$ cat src/rtl/video_in_store.sv
// Drains packed pixel words from an FWFT FIFO into the frame buffer as Wishbone incrementing bursts.
// Optional double buffering: define VIDEO_IN_STORE_DOUBLE_BUF_EN to alternate buf_base0/buf_base1 per frame.
module video_in_store #(
    parameter int P_WIDTH   = 640,
    parameter int P_HEIGHT  = 480,
    parameter int P_BURST   = 8,
    parameter int P_LEVEL_W = 6
) (
    input  logic                 clk,
    input  logic                 nRST,
    input  logic                 enable,
    input  logic [31:0]          buf_base0,
    input  logic [31:0]          buf_base1,
    input  logic [31:0]          fifo_data,
    input  logic [P_LEVEL_W-1:0] fifo_level,
    output logic                 fifo_rd,
    output logic [31:0]          wb_adr_o,
    output logic [31:0]          wb_dat_o,
    output logic [3:0]           wb_sel_o,
    output logic                 wb_we_o,
    output logic                 wb_cyc_o,
    output logic                 wb_stb_o,
    output logic [2:0]           wb_cti_o,
    output logic [1:0]           wb_bte_o,
    input  logic                 wb_ack_i,
    input  logic                 wb_err_i,
    output logic                 frame_done,
    output logic                 cur_buf,
    output logic                 err
);

    localparam int N      = P_WIDTH * P_HEIGHT / 4;
    localparam int CNT_W  = $clog2(N + 1);
    localparam int BEAT_W = (P_BURST > 1) ? $clog2(P_BURST) : 1;

    localparam logic [CNT_W-1:0]     LAST_WORD = CNT_W'(N - 1);
    localparam logic [BEAT_W-1:0]    LAST_BEAT = BEAT_W'(P_BURST - 1);
    localparam logic [P_LEVEL_W-1:0] BURST_LVL = P_LEVEL_W'(P_BURST);

    typedef enum logic [1:0] {
        IDLE,
        BURST,
        FEND,
        ERR
    } state_t;

    state_t             state;
    state_t             state_nx;
    logic [CNT_W-1:0]   word_cnt;
    logic [BEAT_W-1:0]  beat_cnt;
    logic               beat_ack;
    logic               last_beat;
    logic [31:0]        base;
    logic [31:0]        word_off;

    // Error outranks ack: an errored beat is never popped or counted.
    assign beat_ack  = (state == BURST) && wb_ack_i && !wb_err_i;
    assign last_beat = (beat_cnt == LAST_BEAT);
    assign word_off  = 32'(word_cnt) << 2;

    always_ff @(posedge clk or negedge nRST) begin
        if (!nRST) begin
            state <= IDLE;
        end else begin
            state <= state_nx;
        end
    end

    always_comb begin
        state_nx = state;
        case (state)
            IDLE: begin
                if ((word_cnt != '0 || enable) && fifo_level >= BURST_LVL) begin
                    state_nx = BURST;
                end
            end
            BURST: begin
                if (wb_err_i) begin
                    state_nx = ERR;
                end else if (wb_ack_i && last_beat) begin
                    state_nx = (word_cnt == LAST_WORD) ? FEND : IDLE;
                end
            end
            FEND:    state_nx = IDLE;
            ERR:     state_nx = ERR;
            default: state_nx = IDLE;
        endcase
    end

    always_ff @(posedge clk or negedge nRST) begin
        if (!nRST) begin
            word_cnt <= '0;
            beat_cnt <= '0;
            err      <= 1'b0;
        end else begin
            if (beat_ack) begin
                word_cnt <= word_cnt + 1'b1;
                beat_cnt <= last_beat ? '0 : beat_cnt + 1'b1;
            end else if (state == FEND) begin
                word_cnt <= '0;
            end
            if (state == BURST && wb_err_i) begin
                err <= 1'b1;
            end
        end
    end

`ifdef VIDEO_IN_STORE_DOUBLE_BUF_EN
    always_ff @(posedge clk or negedge nRST) begin
        if (!nRST) begin
            cur_buf <= 1'b0;
        end else if (state == FEND) begin
            cur_buf <= ~cur_buf;
        end
    end

    assign base = cur_buf ? buf_base1 : buf_base0;
`else
    logic unused_buf_base1;

    assign unused_buf_base1 = ^buf_base1;
    assign cur_buf          = 1'b0;
    assign base             = buf_base0;
`endif

    always_comb begin
        fifo_rd    = 1'b0;
        wb_adr_o   = '0;
        wb_dat_o   = '0;
        wb_sel_o   = '0;
        wb_we_o    = 1'b0;
        wb_cyc_o   = 1'b0;
        wb_stb_o   = 1'b0;
        wb_cti_o   = '0;
        wb_bte_o   = '0;
        frame_done = 1'b0;
        case (state)
            BURST: begin
                fifo_rd  = beat_ack;
                wb_adr_o = base + word_off;
                wb_dat_o = fifo_data;
                wb_sel_o = '1;
                wb_we_o  = 1'b1;
                wb_cyc_o = 1'b1;
                wb_stb_o = 1'b1;
                wb_cti_o = last_beat ? 3'b111 : 3'b010;
                wb_bte_o = 2'b00;
            end
            FEND:    frame_done = 1'b1;
            default: ;
        endcase
    end

endmodule

$ cat config.mk
export PLATFORM = ihp-sg13g2
export DESIGN_NAME = video_in_store
export DESIGN_NICKNAME = d
export VERILOG_FILES = /design/src/rtl/video_in_store.sv
export SDC_FILE = /design/constraint.sdc
export NUM_CORES = 1
export LEC_CHECK = 0
export BUFFER_PORTS_ARGS = -buffer_cell sg13g2_buf_4
export CORE_AREA = 25 25 128 131
export CTS_CLUSTER_SIZE = 5
export DETAILED_ROUTE_END_ITERATION = 7
export DIE_AREA = 0 0 153 156
export PLACE_DENSITY = 0.82
export SYNTH_ARGS = -nofsm -noshare
export SYNTH_HDL_FRONTEND = slang
export SYNTH_SLANG_ARGS = --single-unit
export TNS_END_PERCENT = 100
$ cat constraint.sdc
create_clock -name clk -period 2.1 [get_ports clk]
set_input_delay 0.21 -clock clk [delete_from_list [all_inputs] [get_ports clk]]
set_output_delay 0.21 -clock clk [all_outputs]
set_load 0.005 [all_outputs]
# == Yosys cells after proc, flatten, opt, wreduce, memory -nomap -nowiden ==
# Index checks and enable logic that the tools add are counted.
# word_totals
regBits,23
in_bits,107
out_inout_bits,80
elab_cells,42
# op_classes
addsub,3
order_cmp,1
eq_ne,7
muxes,16
reduce_logical,11
# ops
cell,n
$mux 32,2
$mux 17,2
$add 32x19->32,1
$add 17x1->17 const B,1
$eq 17x17->1 const B,1
$reduce_bool 17->1,1
$mux 3,3
$mux 2,4
$pmux 2 s4,1
$ge 6x4->1 const B,1
$logic_and 1x1->1,5
$eq 2x2->1 const B,2
$mux 4,1
$add 3x1->3 const B,1
$eq 3x3->1 const B,1
$mux 1,3
$ne 3x2->1 const B,1
$eq 2x1->1 const B,1
$logic_not 2->1,1
$ne 2x2->1 const B,1
$reduce_and 2->1,1
$reduce_bool 2->1,1
$logic_not 1->1,1
$logic_or 1x1->1,1

# == Depth between registers and ports, before layout ==
# Gate-level depths: netlist of run 1.
# logic_depth
ltp_word,5
depth_mapped,11
depth_no_buf,8

# == Worst setup path after synthesis of run 1 ==
# OpenSTA, ideal clock, no wires.
# synth_timing
path_kind,flip-flop to output port
start,reg word_cnt[4]
end,out wb_adr_o[31]
t_arrival_ps,1363
t_required_ps,1890
slack_ps,527
stages_incl_launch_ff,12
path_buffers,3
cell_sequence,dfrbpq_1 -> buf_2 -> xor2_1 -> nand4_1 -> a21o_1 -> buf_2 -> a21oi_2 -> o21ai_1 -> buf_2 -> nor4_1 -> xnor2_1 -> nor2_1
# synth_between
elab_chain_cells,2
# synth_rtl
item,line,text
from (decl),49,logic [CNT_W-1:0] word_cnt;
from (signal assigned),97,word_cnt <= word_cnt + 1'b1;
$add 32x19->32,140,wb_adr_o = base + word_off;
$mux 32,137,case (state)
to (decl),17,"output logic [31:0] wb_adr_o,"
# Every way passes these cells.

# == Worst setup path after layout of run 1 ==
# layout_timing
start,reg word_cnt[4]
end,out wb_adr_o[28]
# The elaborated chain is that of the path after synthesis.

==> results of run 1 <==
area by class of cell:
class	count	area share [%]
multi-input cells	322	45.6
repair buffers	180	34.6
flip-flops and latches	23	16.3
inverters	25	2.02
clock buffers	5	1.05
tie cells	3	0.314
clock inverters	1	0.0786
per-layer routing:
metal	vias up	global-route usage [%]	share of wire (%)
Metal1	1671	-	-
Metal3	50	9.47	33
Metal5	-	0	0
Metal4	0	0	1.4
Metal2	1380	24.1	66
cell families after synthesis:
| family | after synthesis | synth area share [%] |
|---|---|---|
| and+or+nand+nor | 204 | 36.8 |
| AOI/OAI and AO/OA | 76 | 15.4 |
| buffers and inverters | 68 | 11.8 |
| xor gates and xnor gates | 42 | 12.6 |
| DFF | 23 | 23.2 |
| other | 1 | 0.150 |
cells in the final DEF (no fill, tap or decap), drive strengths merged, types with 3 or more instances in the layout:
| cell | count |
|---|---|
| nand4 | 11 |
| xor2 | 9 |
| nor2 | 55 |
| a21o | 5 |
| o21ai | 34 |
| nand2b | 3 |
| dfrbpq | 23 |
| nor2b | 3 |
| nand3 | 21 |
| a22oi | 7 |
| xnor2 | 33 |
| nor4 | 9 |
| inv | 26 |
| and2 | 38 |
| tielo | 3 |
| nor3 | 12 |
| a21oi | 26 |
| a221oi | 4 |
| or3 | 6 |
| nand2 | 35 |
| or2 | 5 |
| buf | 185 |
registers in the layout (all words and copies together), names as in the netlist:
register  count
beat_cnt      3
err           1
state         2
word_cnt     17
critical path, stage by stage, from the launching register on:
cell and delay, ps:
dfrbpq_1 240, xor2_1 180, nand4_1 130, a21o_1 160, a21oi_2 130, o21ai_1 110
buf_8 100, nor4_1 180, xnor2_1 110, nor2_1 70, buf_4 100
stage by stage:
step,TNS (ps),cells,instance area (um^2),worst slack (ps)
final,0,559,6920,175
after global routing,-16.1,559,6920,-8.86
after CTS,0,557,6870,59.6
after detailed placement,0,551,6790,217
after global placement,0,551,6790,248
after floorplan,0,416,4860,527
what timing repair did:
action                                 in CTS  in global routing
setup endpoints to repair                   0                 13
endpoints found under the hold margin       0                  0
resized for setup                           0                  5
setup buffers                               0                  2
power breakdown:
group	switching (W)	total [W]	internal, W
logic	0.0000845	0.000194	0.000109
registers	0.00000964	0.000607	0.000597
clock network	0.0000922	0.000182	0.0000892
total	0.000186	0.000982	0.000795
worst min path at each step:
stage               cells past startpoint  slack [ps]                        to
finish                                  1         220      state[1]$_DFFE_PN0P_
global route                            1         200  word_cnt[11]$_DFFE_PN0P_
CTS                                     1         210      state[0]$_DFFE_PN0P_
detailed placement                      1         280           err$_DFFE_PN0P_
global placement                        1         280           err$_DFFE_PN0P_
floorplan                               1         270   beat_cnt[2]$_DFFE_PN0P_
==> impl_metrics.toml, run 1 <==
[outcome]
status = "completed"

[layout]
multi_input_area_mm2 = 0.00316
fillers = 563
area_growth_pct = 42.8
diodes = 0
final_core_util_pct = 66.4
finalNetCount = 667
register_area_mm2 = 0.00113
drive_above_1_share_pct = 29.3

[synth]
synth_top_area_cell = "dfrbpq_1"
yosys_warnings = 1
ys_top_cells_by_count = "nor2_1, and2_1, nand2_1"
ys_seq_area_share_pct = 23.2
synth.cell_area_mm2 = 0.00485
synth_cell_types = 33
yosys_most_used_dff = "dfrbpq_1"
synth_top_cell_area_share_pct = 23.2
synth-seq-cells = 23
synthTopCellsByArea = "dfrbpq_1, xnor2_1, nor2_1"
syn_inst = 414
syn_avg_cell_area_um2 = 11.7
synth_most_common_cell = "nor2_1"

[run]
drv_cap = 0

[floorplan]
dieArea_mm2 = 0.0239
fp.coreArea_mm2 = 0.0104
die_y_um = 156
fp.dieW_um = 153
tap_cells = 0
pin_count = 187
start_util_pct = 46.5
rows = 27

[routing]
antenna_left = 0
wl_metal2_mm = 9.38
routed-wl-metal4_um = 199
dr.first_iter.drc_count = 160
dr.pass1.iters = 4
viasPerCell = 5.55
wl_mm = 14.3
num_vias = 3101
dr_wl_metal3_mm = 4.73
drc = 0
wl_per_cell_um = 25.6

[timing]
finClkSkew_ps = 4.33
post-route-period-util_pct = 91.7
setup_viol_count_final = 0
holdWs_ps = 216
slew_viol_final = 0
hold_viol_final = 0
period_minus_slack_ps = 1920
drv_fanout = 0
max_slew_margin_pct = 87.7
max_freq_mhz = 520
tightest_slew_ps = 308

[critical_path]
worstSetupPathType = "flop to primary output"
critPathLaunch = "word_cnt[4]$_DFFE_PN0P_"
r2r_end = "word_cnt[16]$_DFFE_PN0P_"
cp-end-kind = "primary output"
reg2reg_setup_slack_ps = 280
start_kind = "flop"
r2r_start = "word_cnt[0]$_DFFE_PN0P_"
path_max_fanout = 8
cp.arrival_ps = 1710
cp-endpoint = "wb_adr_o[28]"
r2r_cells = 9
crit_required_ps = 1890

[clocking]
cts_hold_buffers = 0
numCtsBuffers = 5
clockRootBuffer = "buf_4"
clk_latency_ps = 190
htree_levels = 2
tritoncts = "built"
clock_sinks = 23
cts.reportedPaths.clkPinSlew_ps = 40
cts_buffer_depth = 2

[global_routing]
overflow = 0
grt_pass1_wl_mm = 21.3
grt_max_degree = 9
grt_pass1_vias = 3047
antenna_found_initial = 0
grt.total_usage_pct = 7.90

[placed_design]
gp_congestion = 0.516
dp_hpwl_mm = 12.8
io_buffer_count = 148

[power_and_ir_drop]
peakVddDrop_mv = 2.42
p_leak_nw = 272
p_per_area_mw_per_mm2 = 142
p_total_w = 0.000982

[worst_hold_path]
hold_class = "input pin to asynchronous set/reset pin"
(Power assumes the default switching activity.)
==> run 2, diff against run 1 <==
CELL_PAD_IN_SITES_DETAIL_PLACEMENT = 0   (was default)
CELL_PAD_IN_SITES_GLOBAL_PLACEMENT = 1   (was default)
CORE_AREA = 25 25 150 153   (was 25 25 128 131)
DIE_AREA = 0 0 175 178   (was 0 0 153 156)
PLACE_DENSITY = default   (was 0.82)
PLACE_DENSITY_LB_ADDON = 0.1   (was default)
==> run 2 against run 1 <==
Compared with the run above:
- first-iteration DRC count fell by 48%
- global-route usage down 1.6 points
- die area is 31% higher
- critical path type unchanged
- cell count increased by 0.89%
- fmax is 2.2% lower
- sequential power hardly changed
- non-clock buffer count is 5 higher
- utilization decreased by 22 points
- combinational power about the same
- hold slack worse by 19 ps
- sequential share of layout area barely moved
- setup slack got worse by 42 ps
==> impl_metrics.toml, run 2 (synthesized netlist as in run 1, its figures left out) <==
[layout]
multi_input_area_mm2 = 0.00315
design_area_mm2 = 0.00695
area_growth_pct = 43.3
largest_register_ffs = 17
fillers = 991
register_area_mm2 = 0.00113
diodes = 0
finalNetCount = 672
drive_above_1_share_pct = 29.4
final_cell_mix = "buf_4, nor2_1, and2_1, nand2_1, buf_1"
top_register = "word_cnt"
stdcell_count = 564
final_common_cell = "buf_4"
largestRegisters = "word_cnt: 17 flops, beat_cnt: 3 flops, state: 2 flops"

[critical_path]
worstSetupPathType = "flop to primary output"
crit_required_ps = 1890
r2r_end = "word_cnt[16]$_DFFE_PN0P_"
r2r_cells = 8
start_kind = "flop"
path_max_fanout = 5
reg2reg_setup_slack_ps = 440
r2r_start = "word_cnt[2]$_DFFE_PN0P_"
cp-end-kind = "primary output"
cp.arrival_ps = 1760

[placed_design]
dp_hpwl_mm = 13.1
io_buffer_count = 148
dpl-instance-area_mm2 = 0.00679
dp.cells = 551
gp_congestion = 0.600
pre_cts_ws_ps = 138

[outcome]
status = "completed"

[routing]
drc = 0
routed-wl-metal4_um = 120
viasPerCell = 5.43
wl_metal2_mm = 8.82
antenna_left = 0
dr.first_iter.drc_count = 83
dr.pass1.iters = 4
wl_per_cell_um = 26.4
dr_wl_metal3_mm = 5.96
wl_mm = 14.9
num_vias = 3062
top_layer_used = "Metal4"

[timing]
finClkSkew_ps = 5.26
post-route-period-util_pct = 93.7
hold_viol_final = 0
setup_viol_count_final = 0
setup_slack_ps = 133
tightest_slew_ps = 333
period_minus_slack_ps = 1970
max_freq_mhz = 508
slew_viol_final = 0
holdWs_ps = 198
drv_fanout = 0
max_slew_margin_pct = 86.7

[floorplan]
rows = 33
pin_count = 187
start_util_pct = 31.3
fp.dieW_um = 175
dieArea_mm2 = 0.0312
fp.coreArea_mm2 = 0.0155
tap_cells = 0
die_y_um = 178

[clocking]
clock_sinks = 23
numCtsBuffers = 5
cts_hold_buffers = 0
cts_buffer_depth = 2
tritoncts = "built"
cts.reportedPaths.clkPinSlew_ps = 50
clockRootBuffer = "buf_4"
clk_latency_ps = 200
htree_levels = 2

[power_and_ir_drop]
p_per_area_mw_per_mm2 = 142
peakVddDrop_mv = 4.54
p_leak_nw = 580
p_total_w = 0.000989

[global_routing]
grt_max_degree = 9
grt.total_usage_pct = 6.33
antenna_found_initial = 0
overflow = 0
grt_pass1_wl_mm = 22.4
grt_pass1_vias = 3145

[run]
drv_cap = 0

[worst_hold_path]
hold_class = "input pin to asynchronous set/reset pin"
-- run 2: cell count changes in the layout (fill, tap and decap cells not counted), moves of 2 or more --
cell,delta
buf_1,+4
a21oi_1,+2
dfrbpq_1,-2
buf_2,+2
a21oi_2,-2
dfrbpq_2,+2
-- run 2: final cells by class --
type                            count  share of cell area [%]
Timing Repair Buffer              185                    34.8
Clock inverter                      1                  0.0784
Sequential cell                    23                    16.3
Clock buffer                        5                    1.04
Multi-Input combinational cell    322                    45.4
Inverter                           25                    2.01
Tie cell                            3                   0.313
-- run 2: how the worst max path moves through the flow --
stage / from / endpoint
finish: word_cnt[0]$_DFFE_PN0P_ / wb_adr_o[16]
global route: word_cnt[0]$_DFFE_PN0P_ / wb_adr_o[16]
CTS: word_cnt[0]$_DFFE_PN0P_ / wb_adr_o[16]
detailed placement: buf_base0[2] / wb_adr_o[24]
global placement: buf_base0[2] / wb_adr_o[24]
floorplan: word_cnt[4]$_DFFE_PN0P_ / wb_adr_o[31]
-- run 2: through the flow --
| stage | TNS, ps | utilization (%) |
|---|---|---|
| floorplan | 0 | - |
| global placement | 0 | 43.8 |
| detailed placement | 0 | 43.8 |
| CTS | 0 | 44.4 |
| global route | -2.28 | 44.8 |
| finish | 0 | 44.8 |
-- run 2: timing repair --
item	CTS	global route
endpoints found under the setup margin	4	10
pin swaps	1	4
cloned	0	0
setup buffers	1	6
gates resized for setup	0	6
-- run 2: layer usage --
layer	vias up	GRT usage, %
Metal1	1682	-
Metal2	1360	17.3
Metal3	20	9.06
Metal4	0	0
Metal5	-	0
-- run 2: report_power, final --
| group | internal, W | total [W] | switching (W) |
|---|---|---|---|
| registers | 0.000597 | 0.000607 | 0.00000991 |
| clock network | 0.0000893 | 0.000190 | 0.000100 |
| logic | 0.000110 | 0.000192 | 0.0000828 |
-- run 2: critical path, cell delays in order, from the launching register on --
cell	delay (ps)
dfrbpq_1	220
a21o_1	130
a21oi_1	160
a21o_2	200
a22oi_1	100
nor3_1	140
buf_1	140
a21oi_1	110
or3_1	160
a21oi_1	90
buf_4	110
==> run 3, diff against run 2 <==
MAX_ROUTING_LAYER = Metal4   (was default)
PLACE_DENSITY = 0.86   (was default)
PLACE_DENSITY_LB_ADDON = default   (was 0.1)
==> run 3 against run 2 <==
Compared with the run above:
- combinational power is 9% higher
- clock skew is 3.2 ps lower
- critical endpoint is now wb_adr_o[6]
- clock-buffer cell count stayed put
- setup slack worse by 0.56 ps
- global-route usage is 2.3 points higher
- final area is 2.2% higher
- largest power group unchanged
- routed wire length is 0.21% higher
- fmax hardly changed
==> impl_metrics.toml, run 3 (synthesized netlist as in run 1, its figures left out) <==
[layout]
largestRegisters = "word_cnt: 17 flops, beat_cnt: 3 flops, state: 2 flops"
drive_above_1_share_pct = 28.6
final_common_cell = "buf_4"
top_register = "word_cnt"
area_growth_pct = 46.5
largest_register_ffs = 17
finalNetCount = 692
final_cell_mix = "buf_4, buf_1, nor2_1, and2_1, nand2_1"
diodes = 0

[timing]
period_minus_slack_ps = 1970
drv_fanout = 0
tightest_slew_ps = 308
setup_viol_count_final = 0
setup_slack_ps = 132
finClkSkew_ps = 2.01
max_freq_mhz = 508
post-route-period-util_pct = 93.7
hold_viol_final = 0
max_slew_margin_pct = 87.7
slew_viol_final = 0

[routing]
drc = 0
wl_mm = 14.9
dr.first_iter.drc_count = 139
routed-wl-metal4_um = 372
viasPerCell = 5.43
wl_per_cell_um = 25.6
antenna_left = 0
wl_metal2_mm = 9.61
top_layer_used = "Metal4"
dr_wl_metal3_mm = 4.95
num_vias = 3174
dr.pass1.iters = 4

[global_routing]
overflow = 0
grt_pass1_vias = 3100
antenna_found_initial = 0
grt_pass1_wl_mm = 21.8
grt_max_degree = 9
grt.total_usage_pct = 8.63

[critical_path]
start_kind = "flop"
reg2reg_setup_slack_ps = 230
r2r_end = "word_cnt[16]$_DFFE_PN0P_"
path_max_fanout = 5
crit_required_ps = 1890
worstSetupPathType = "flop to primary output"
critPathLaunch = "word_cnt[4]$_DFFE_PN0P_"
r2r_start = "word_cnt[0]$_DFFE_PN0P_"
r2r_cells = 9
cp-end-kind = "primary output"
cp.arrival_ps = 1760

[floorplan]
pin_count = 187
rows = 33
tap_cells = 0
fp.dieW_um = 175
die_y_um = 178
fp.coreArea_mm2 = 0.0155
dieArea_mm2 = 0.0312
start_util_pct = 31.3

[clocking]
cts_buffer_depth = 2
tritoncts = "built"
clockRootBuffer = "buf_4"
clock_sinks = 23
htree_levels = 2
numCtsBuffers = 5
cts_hold_buffers = 0
clk_latency_ps = 190
cts.reportedPaths.clkPinSlew_ps = 40

[run]
drv_cap = 0

[power_and_ir_drop]
p_total_w = 0.00100
p_per_area_mw_per_mm2 = 141
peakVddDrop_mv = 2.66
p_leak_nw = 573

[outcome]
status = "completed"

[placed_design]
pre_cts_ws_ps = 130
gp_congestion = 0.633
io_buffer_count = 148
dp_hpwl_mm = 12.9

[worst_hold_path]
hold_class = "input pin to asynchronous set/reset pin"
run 3: area by class of cell:
cell class	instances	area, um^2
Clock inverter	1	5.44
Clock buffer	5	72.6
Sequential cell	23	1130
Inverter	25	140
Fill cell	988	8410
Timing Repair Buffer	205	2560
Tie cell	3	21.8
Multi-Input combinational cell	322	3170
run 3: critical path: stages (launching register included):
cell,delay [ps]
dfrbpq_2,220
xor2_1,140
buf_1,100
buf_1,60
buf_1,60
buf_1,70
buf_1,80
buf_1,70
buf_1,70
buf_1,60
buf_1,70
buf_1,80
buf_1,80
buf_1,60
buf_1,60
buf_1,70
xnor2_1,70
nor2_1,60
buf_4,100
run 3: report_power, final:
part	internal [W]	switching [W]
registers	0.000597	0.00000992
clock network	0.0000892	0.0000940
logic	0.000118	0.0000908
total	0.000805	0.000195
run 3: routing by layer:
| layer | vias to the layer above | track usage, % |
|---|---|---|
| Metal1 | 1726 | - |
| Metal2 | 1368 | 18.6 |
| Metal3 | 80 | 7.58 |
| Metal4 | 0 | 0 |
| Metal5 | - | - |
run 3: worst max-delay path by stage:
| stage | endpoint | slack, ps |
|---|---|---|
| after floorplan | wb_adr_o[31] | 530 |
| after global placement | wb_adr_o[27] | 180 |
| after detailed placement | wb_adr_o[26] | 130 |
| after CTS | wb_adr_o[30] | 7 |
| after global routing | wb_adr_o[30] | -10 |
| final | wb_adr_o[6] | 130 |
run 3: per-stage QoR:
step | cells | utilization [%] | hold WS [ps] | cell area (um^2) | setup TNS [ps]
6_report | 584 | 45.8 | 198 | 7100 | 0
5_1_grt | 584 | 45.8 | 183 | 7100 | -18.7
4_1_cts | 559 | 44.4 | 195 | 6890 | 0
3_5_place_dp | 551 | 43.8 | 283 | 6790 | 0
3_3_place_gp | 551 | 43.8 | 281 | 6790 | 0
2_1_floorplan | 416 | - | 269 | 4860 | 0
run 3: repair_timing:
item | in CTS | in global routing
endpoints found under the hold margin | 0 | 0
setup endpoints to repair | 4 | 13
resized for setup | 0 | 8
pin swaps | 1 | 6
setup buffers | 2 | 25
